### src/rtl/mdu_iter.sv
// rtl/mdu_iter.sv - iterative multiply/divide unit (radix-2 shift-add, restoring divide)
//
// Ports:
//   clk, reset           single clock, synchronous active-high reset
//   in_valid/in_ready    request handshake (in_ready high only in IDLE)
//   op, srca, srcb       operation and operands, captured at acceptance
//   flush                abort any operation, drop any pending result
//   out_valid/out_ready  result handshake (out_valid high only in DONE)
//   result               64-bit result, held while out_valid is high

package mdu_pkg;
  typedef logic [63:0] word_t;
  typedef enum logic [3:0] {
    MDU_NOP   = 4'd0,
    MDU_MUL   = 4'd1,
    MDU_DIV   = 4'd2,
    MDU_DIVU  = 4'd3,
    MDU_REM   = 4'd4,
    MDU_REMU  = 4'd5,
    MDU_MULW  = 4'd6,
    MDU_DIVW  = 4'd7,
    MDU_DIVUW = 4'd8,
    MDU_REMW  = 4'd9,
    MDU_REMUW = 4'd10
  } mdu_op_t;
endpackage

module mdu_iter
  import mdu_pkg::*;
(
  input  logic    clk,
  input  logic    reset,
  input  logic    in_valid,
  output logic    in_ready,
  input  mdu_op_t op,
  input  word_t   srca,
  input  word_t   srcb,
  input  logic    flush,
  output logic    out_valid,
  input  logic    out_ready,
  output word_t   result
);

  typedef enum logic [1:0] {IDLE, BUSY, DONE} state_t;

  function automatic logic f_mul(mdu_op_t o);
    return (o == MDU_MUL) || (o == MDU_MULW);
  endfunction

  function automatic logic f_div(mdu_op_t o);
    return (o == MDU_DIV) || (o == MDU_DIVU) || (o == MDU_REM) || (o == MDU_REMU) ||
           (o == MDU_DIVW) || (o == MDU_DIVUW) || (o == MDU_REMW) || (o == MDU_REMUW);
  endfunction

  function automatic logic f_rem(mdu_op_t o);
    return (o == MDU_REM) || (o == MDU_REMU) || (o == MDU_REMW) || (o == MDU_REMUW);
  endfunction

  function automatic logic f_sdiv(mdu_op_t o);
    return (o == MDU_DIV) || (o == MDU_REM) || (o == MDU_DIVW) || (o == MDU_REMW);
  endfunction

  function automatic logic f_w(mdu_op_t o);
    return (o == MDU_MULW) || (o == MDU_DIVW) || (o == MDU_DIVUW) ||
           (o == MDU_REMW) || (o == MDU_REMUW);
  endfunction

  function automatic word_t sext32(word_t x);
    return {{32{x[31]}}, x[31:0]};
  endfunction

  state_t  state, state_n;
  mdu_op_t op_q;
  logic [6:0] cnt;
  // Shared datapath: multiply uses acc=partial product, opa=multiplier,
  // opb=multiplicand; divide uses acc=partial remainder, opa=dividend
  // shifting out / quotient shifting in, opb=divisor magnitude.
  word_t   acc, opa, opb;
  logic    neg_q, neg_r;

  // Acceptance-side decode
  logic    w_in, sgn_in, a_neg, b_neg, special;
  word_t   a_ext, b_ext, a_mag, b_mag, min_val, spec_res, ld_a, ld_b;
  logic [6:0] n_in;

  always_comb begin
    w_in    = f_w(op);
    sgn_in  = f_sdiv(op);
    n_in    = w_in ? 7'd32 : 7'd64;
    a_ext   = w_in ? (sgn_in ? sext32(srca) : {32'b0, srca[31:0]}) : srca;
    b_ext   = w_in ? (sgn_in ? sext32(srcb) : {32'b0, srcb[31:0]}) : srcb;
    a_neg   = sgn_in & a_ext[63];
    b_neg   = sgn_in & b_ext[63];
    a_mag   = a_neg ? -a_ext : a_ext;
    b_mag   = b_neg ? -b_ext : b_ext;
    min_val = w_in ? 64'hFFFF_FFFF_8000_0000 : 64'h8000_0000_0000_0000;
    special  = 1'b1;
    spec_res = '0;
    if (f_mul(op)) begin
      special = 1'b0;
    end else if (f_div(op)) begin
      if (b_ext == '0) begin
        spec_res = f_rem(op) ? (w_in ? sext32(srca) : srca) : '1;
      end else if (sgn_in && (a_ext == min_val) && (b_ext == '1)) begin
        spec_res = f_rem(op) ? '0 : (w_in ? sext32(srca) : srca);
      end else begin
        special = 1'b0;
      end
    end
    if (f_mul(op)) begin
      ld_a = srcb;
      ld_b = w_in ? {32'b0, srca[31:0]} : srca;
    end else begin
      // W dividends are left-aligned so the step logic always shifts from bit 63.
      ld_a = w_in ? {a_mag[31:0], 32'b0} : a_mag;
      ld_b = b_mag;
    end
  end

  // One iteration step and final fix-up
  logic [64:0] shifted, trial;
  word_t acc_n, opa_n, opb_n, quo, rem, fin_res;

  always_comb begin
    shifted = {acc, opa[63]};
    trial   = shifted - {1'b0, opb};
    if (f_mul(op_q)) begin
      acc_n = acc + (opa[0] ? opb : '0);
      opa_n = opa >> 1;
      opb_n = opb << 1;
    end else begin
      acc_n = trial[64] ? shifted[63:0] : trial[63:0];
      opa_n = {opa[62:0], ~trial[64]};
      opb_n = opb;
    end
    quo = f_w(op_q) ? {32'b0, opa_n[31:0]} : opa_n;
    rem = acc_n;
    if (neg_q) quo = -quo;
    if (neg_r) rem = -rem;
    if (f_mul(op_q))      fin_res = acc_n;
    else if (f_rem(op_q)) fin_res = rem;
    else                  fin_res = quo;
    if (f_w(op_q)) fin_res = sext32(fin_res);
  end

  always_comb begin
    state_n = state;
    case (state)
      IDLE:    if (in_valid) state_n = special ? DONE : BUSY;
      BUSY:    if (cnt == 7'd1) state_n = DONE;
      DONE:    if (out_ready) state_n = IDLE;
      default: state_n = IDLE;
    endcase
    if (flush) state_n = IDLE;
  end

  assign in_ready  = (state == IDLE);
  assign out_valid = (state == DONE);

  always_ff @(posedge clk) begin
    if (reset) begin
      state  <= IDLE;
      op_q   <= MDU_NOP;
      cnt    <= '0;
      acc    <= '0;
      opa    <= '0;
      opb    <= '0;
      neg_q  <= 1'b0;
      neg_r  <= 1'b0;
      result <= '0;
    end else begin
      state <= state_n;
      if (!flush) begin
        case (state)
          IDLE: if (in_valid) begin
            op_q  <= op;
            cnt   <= n_in;
            acc   <= '0;
            opa   <= ld_a;
            opb   <= ld_b;
            neg_q <= a_neg ^ b_neg;
            neg_r <= a_neg;
            if (special) result <= spec_res;
          end
          BUSY: begin
            cnt <= cnt - 7'd1;
            acc <= acc_n;
            opa <= opa_n;
            opb <= opb_n;
            if (cnt == 7'd1) result <= fin_res;
          end
          default: ;
        endcase
      end
    end
  end

endmodule

### config.mk
export PLATFORM = asap7
export DESIGN_NAME = mdu_iter
export DESIGN_NICKNAME = d
export VERILOG_FILES = /design/src/rtl/mdu_iter.sv
export SDC_FILE = /design/constraint.sdc
export NUM_CORES = 2
export LEC_CHECK = 0
export CORE_UTILIZATION = 60
export CORNER = BC
export CTS_CLUSTER_DIAMETER = 10
export DETAILED_ROUTE_END_ITERATION = 16
export DONT_BUFFER_PORTS = 1
export PLACE_DENSITY = 0.78
export REMOVE_ABC_BUFFERS = 1
export SLEW_MARGIN = 20
export SYNTH_ARGS = -nofsm -noshare
export SYNTH_HDL_FRONTEND = slang
export SYNTH_SLANG_ARGS = --single-unit
### constraint.sdc
# times in ps, capacitances in fF
create_clock -name clk -period 905 [get_ports clk]
set_input_delay 181 -clock clk [delete_from_list [all_inputs] [get_ports clk]]
set_output_delay 181 -clock clk [all_outputs]
set_load 10 [all_outputs]
Word level (Yosys, flattened, before mapping)
Index checks and enable logic that the tools add are counted.
- mux-type cells: 51
- equality and inequality tests: 28
- bitwise logic cells: 5
- reductions and logical operators: 37
- $add $sub $neg: 7
- operator list (cell ; count):
    64-bit 2-to-1 mux ; 34
    64-bit case mux with 2 select lines ; 4
    64-bit negation ; 4
    65-bit by 64-bit subtractor with 65-bit output ; 1
    64-bit adder ; 1
    64-bit equality test ; 1
    64-bit equality test (second input constant) ; 1
    64-bit zero test ; 1
    63-bit 2-to-1 mux ; 1
    4-bit by 3-bit equality test with 1-bit output (second input constant) ; 8
    1-bit logical OR ; 26
    4-bit equality test (second input constant) ; 6
    7-bit 2-to-1 mux ; 2
    7-bit case mux with 2 select lines ; 1
    3-bit AND reduction ; 3
    4-bit by 1-bit equality test with 1-bit output (second input constant) ; 2
    4-bit by 2-bit equality test with 1-bit output (second input constant) ; 2
    2-bit 2-to-1 mux ; 4
    7-bit by 1-bit equality test with 1-bit output (second input constant) ; 1
    7-bit by 1-bit subtractor with 7-bit output (second input constant) ; 1
    2-bit inequality test (second input constant) ; 3
    2-bit case mux with 3 select lines ; 1
    5-bit AND reduction ; 1
    1-bit 2-to-1 mux ; 4
    other kinds (11) ; 15
- flip-flop bits (word level): 271
- output and inout port bits: 66

Longest topological paths before layout
- word-level depth: 16
- mapped depth: 30
- mapped depth without buffers: 21

Least setup slack after synthesis
No wires, ideal clock.
- path type: reg2reg
- from: register opa[0]
- to: register result[63]
- path slack: 175.2 ps
- period minus slack after synthesis: 729.8 ps
- arrival: 719.7 ps
- stages on the path, launching flop included: 30
- required time: 894.9 ps
- cells stage by stage: DFFHQNx1 -> BUFx2 -> BUFx2 -> BUFx2 -> BUFx2 -> BUFx2 -> BUFx2 -> BUFx2 -> BUFx2 -> OR2x2 -> FAx1 -> INVx1 -> OR4x1 -> OA21x2 -> AO31x2 -> AO221x1 -> OA221x2 -> XNOR2x2 -> AO22x1 -> AO221x1 -> OR5x1 -> OR4x1 -> OR5x1 -> OR4x1 -> OA31x2 -> XNOR2x1 -> AO21x1 -> AO221x1 -> AO221x1 -> OA211x2
- longest elaborated chain between the ends: 10
- elaborated cells between the ends (all ways): 14
- classes of those cells: add/sub (3); mux (11)
- RTL lines (item ; line ; source):
    start, declared ; 78 ; word_t acc, opa, opb;
    start signal, assigned ; 179 ; opa <= ld_a;
    start signal, assigned ; 188 ; opa <= opa_n;
    64-bit 2-to-1 mux ; 128 ; acc_n = acc + (opa[0] ? opb : '0);
    64-bit adder ; 128 ;
    64-bit 2-to-1 mux ; 127 ; if (f_mul(op_q)) begin
    64-bit negation ; 139 ; if (neg_r) rem = -rem;
    64-bit 2-to-1 mux ; 139 ;
    64-bit 2-to-1 mux ; 141 ; else if (f_rem(op_q)) fin_res = rem;
    64-bit 2-to-1 mux * ; 140 ; if (f_mul(op_q)) fin_res = acc_n;
    64-bit 2-to-1 mux * ; 143 ; if (f_w(op_q)) fin_res = sext32(fin_res);
    64-bit 2-to-1 mux * ; 190 ; if (cnt == 7'd1) result <= fin_res;
    64-bit case mux with 2 select lines * ; 174 ; case (state)
    end signal, assigned ; 183 ; if (special) result <= spec_res;
    end signal, assigned ; 190 ;
    end, declared ; 41 ; output word_t result
Every way passes the cells marked *; elsewhere a longest branch is shown, timed or not. The select of a mux whose other input is x is not followed.
A chain may end at the register's enable or synchronous reset.

Final worst setup path
Same ends and word-level chain as after synthesis.

==> reports/qor.csv <==
metric;value;unit
max_freq;1290;MHz
seqCellArea;79.1;sq um
seq_area_frac_synth;12.5;%
clockPowerShare;22.8;%
path_clk_slew;16;ps
pwr-share-seq;26.0;%
end_kind;flip-flop;
die_h;34.5;um
tns;0;ps
htreeDepth;1;
multi_input_area;506;sq um
critPathMaxFanout;122;
critPathLaunchType;flip-flop;
p_per_area;3430;nW/um^2
clock_skew;10.1;ps
sw_frac_of_total;39.8;%
yosysUniqueCellTypes;44;
grt_usage;20.1;%
setup_viol;0;
insertion_delay;79;ps
postLayoutSetupSlackWorst;130;ps
ff2ff_path_depth;20;
initial_core_util;60.3;%
numCtsBuffers;22;
wirelength;21200;um
p_comb_share;51.2;%
grt-ovfl-total;0;
crit_required;971;ps
postCtsSetupRepairBufs;0;
drive_gt1_share;42.3;%
cts_tree;built;
drt_iter0_markers;1947;
wire_per_inst;3.86;um
ctsResizeCount;0;
root_buffer;BUFx8;
worstHoldPathType;flip-flop to flip-flop;
hold_depth;1;
fin_util;59.3;%
avgSynthCellArea;0.113;sq um
netlist_area;634;sq um
worstReg2RegEnd;result[63];
p_sw;850;uW
clockBufferDepth;3;
fin_area;623;sq um
grt_setup_unrepaired;no;
slew_violations;40;
violations;max-slew violations;
ant_nets;0;
pre_cts_slack;119;ps
internal_power;1.29;mW
core_area;1050;sq um
place.gp.congestion;0.720;
ios;203;
fp.dieW;34.5;um
cts_hold_buf;0;
fin_crit_sh;85.6;%
final_common_cell;AO21x1;
ys.flop_type;DFFHQNx1;
most-common-layout-cells;AO21x1, AND2x2, XNOR2x2;
postSynth.asyncResetShare;0;%
fillCellCount;5798;
tightest_slew;356;ps
place_hpwl;16500;um
max-slew-margin-rel;-11.2;%
netlist_instances;5596;
grt_first_pass_wirelength;29400;um
worst-endpoint-arrival;840;ps
status;finished with violations;
clkSinkCount;271;
finalNonFillerCells;5491;
die_area;1190;sq um
maxCapViolCount;0;
nets;5313;
syn2layout_area_growth;-1.66;%
whs_endpoint;opa[32];
post-route-min-period;775;ps
hold_viol_final;0;
path_class;flip-flop to flip-flop;
detail_route.vias_per_cell;10.5;
placed_cell_area;611;sq um
port_buffers;0;
grt_max_degree;123;
yosys_warnings;1;
rows;120;
placed_cells;5447;
grt_pass1_vias;46544;
drt_pass1_iterations;5;
r2r-start;opa[0];
vias;57444;
num_antenna_cells;0;
regToRegSetupSlack;130;ps
drc;0;
p_leak;466;nW
worstHoldStart;opa[32];
synth_seq_cells;271;
irDropWorstVdd;3800;uV
[stage by stage]
stage               hold slack [ps]  power, mW
floorplan                      38.8       1.53
global placement               42.1       1.62
detailed placement             42.1       1.63
CTS                            42.3       2.10
global route                   43.0       2.16
finish                         42.9       2.14
[synth_stat cells, types with 5 or more instances]
library cell,count,area share [%]
AND3x1,226,3.1
AND5x1,31,0.57
BUFx2,481,5.5
AND4x1,120,1.9
XNOR2x2,429,11
OR2x2,217,3.0
OR5x1,60,1.1
DFFHQNx1,271,12
OA222x2,5,0.14
OAI21x1,67,1.2
AO21x1,569,7.9
AOI21x1,118,2.2
NAND3x1,20,0.51
INVx1,284,2.0
OA31x2,30,1.0
XOR2x2,81,2.0
NOR3x1,25,0.63
AO222x2,8,0.22
AO211x2,18,0.66
OA221x2,5,0.18
NAND2x1,261,3.6
AND2x2,470,6.5
AOI22x1,16,0.37
AO22x1,41,0.85
OAI22x1,25,0.58
AO31x2,31,1.1
OA211x2,356,6.6
AOI211x1,68,1.9
OA21x2,320,5.2
OA22x2,18,0.41
OR3x1,295,4.1
AO32x1,67,1.2
AO33x2,28,0.64
NOR2x1,163,2.3
AOI221x1,13,0.42
OR4x1,124,2.0
MAJx2,82,1.7
AO221x1,134,3.1
BUFx3,11,0.15
[worst max-delay path: stages, from the launching register on]
cell      delay [ps]
DFFHQNx3          77
BUFx6f            35
BUFx3             76
OR5x1             38
AND3x1            19
AO21x1            28
OR3x1             25
AOI211x1          24
NOR3x1            24
OA33x2            32
OA211x2           34
OA211x2           36
AND3x1            27
NAND3x1           26
OR4x1             22
OA31x2            24
XNOR2x1           17
AO21x1            16
AO221x1           23
AO221x1           22
OA211x2           20
[metal layers]
layer  wire (um)  GRT usage [%]  up-vias
M5          1180           6.69       64
M3         10000           40.3     6165
M2          5850           41.4    30717
M6           100          0.645        6
M1             -              -    19693
M4          4010           9.17      799
M7            39          0.327        -
[cell families (layout without fill, tap and decap cells)]
kind of cell    after synthesis  after routing  synth area share, %
xor+xnor                    512            512                 13.0
buf+inv                     777            371                 7.66
fa+ha+maj                    84             84                 1.76
simple gates               2012           2012                 29.3
flops                       271            271                 12.5
compound gates             1940           1940                 35.9
[worst max-delay path by stage]
stage                 start    endpoint  slack, ps
finish               opa[0]  result[63]        130
global route         opb[0]  result[63]        160
CTS                 opa[63]  result[63]        190
detailed placement  srcb[4]   result[8]        119
global placement    srcb[4]   result[1]        129
floorplan            opa[0]  result[63]       -464
[state kept, by name, indices dropped and copies added (netlist names)]
register / count
opa: 64
result: 64
cnt: 7
op_q: 4
neg_q: 1
neg_r: 1
state: 2
acc: 64
opb: 64
[cell type report]
type / count / area share [%]
multi-input cells: 4548 / 81.3
flip-flops and latches: 271 / 12.7
inverters: 284 / 2.00
well taps: 301 / 1.41
clock buffers: 29 / 1.28
repair buffers: 47 / 0.875
clock inverters: 11 / 0.501
[power groups by stage]
stage               clock, mW  combinational (mW)  sequential, mW
finish                  0.487                1.09           0.556
global route            0.496                1.11           0.558
CTS                     0.482                1.06           0.556
detailed placement          0                1.06           0.569
global placement            0                1.05           0.569
floorplan                   0               0.953           0.574
Note: power is estimated with default switching activity, not from simulation.
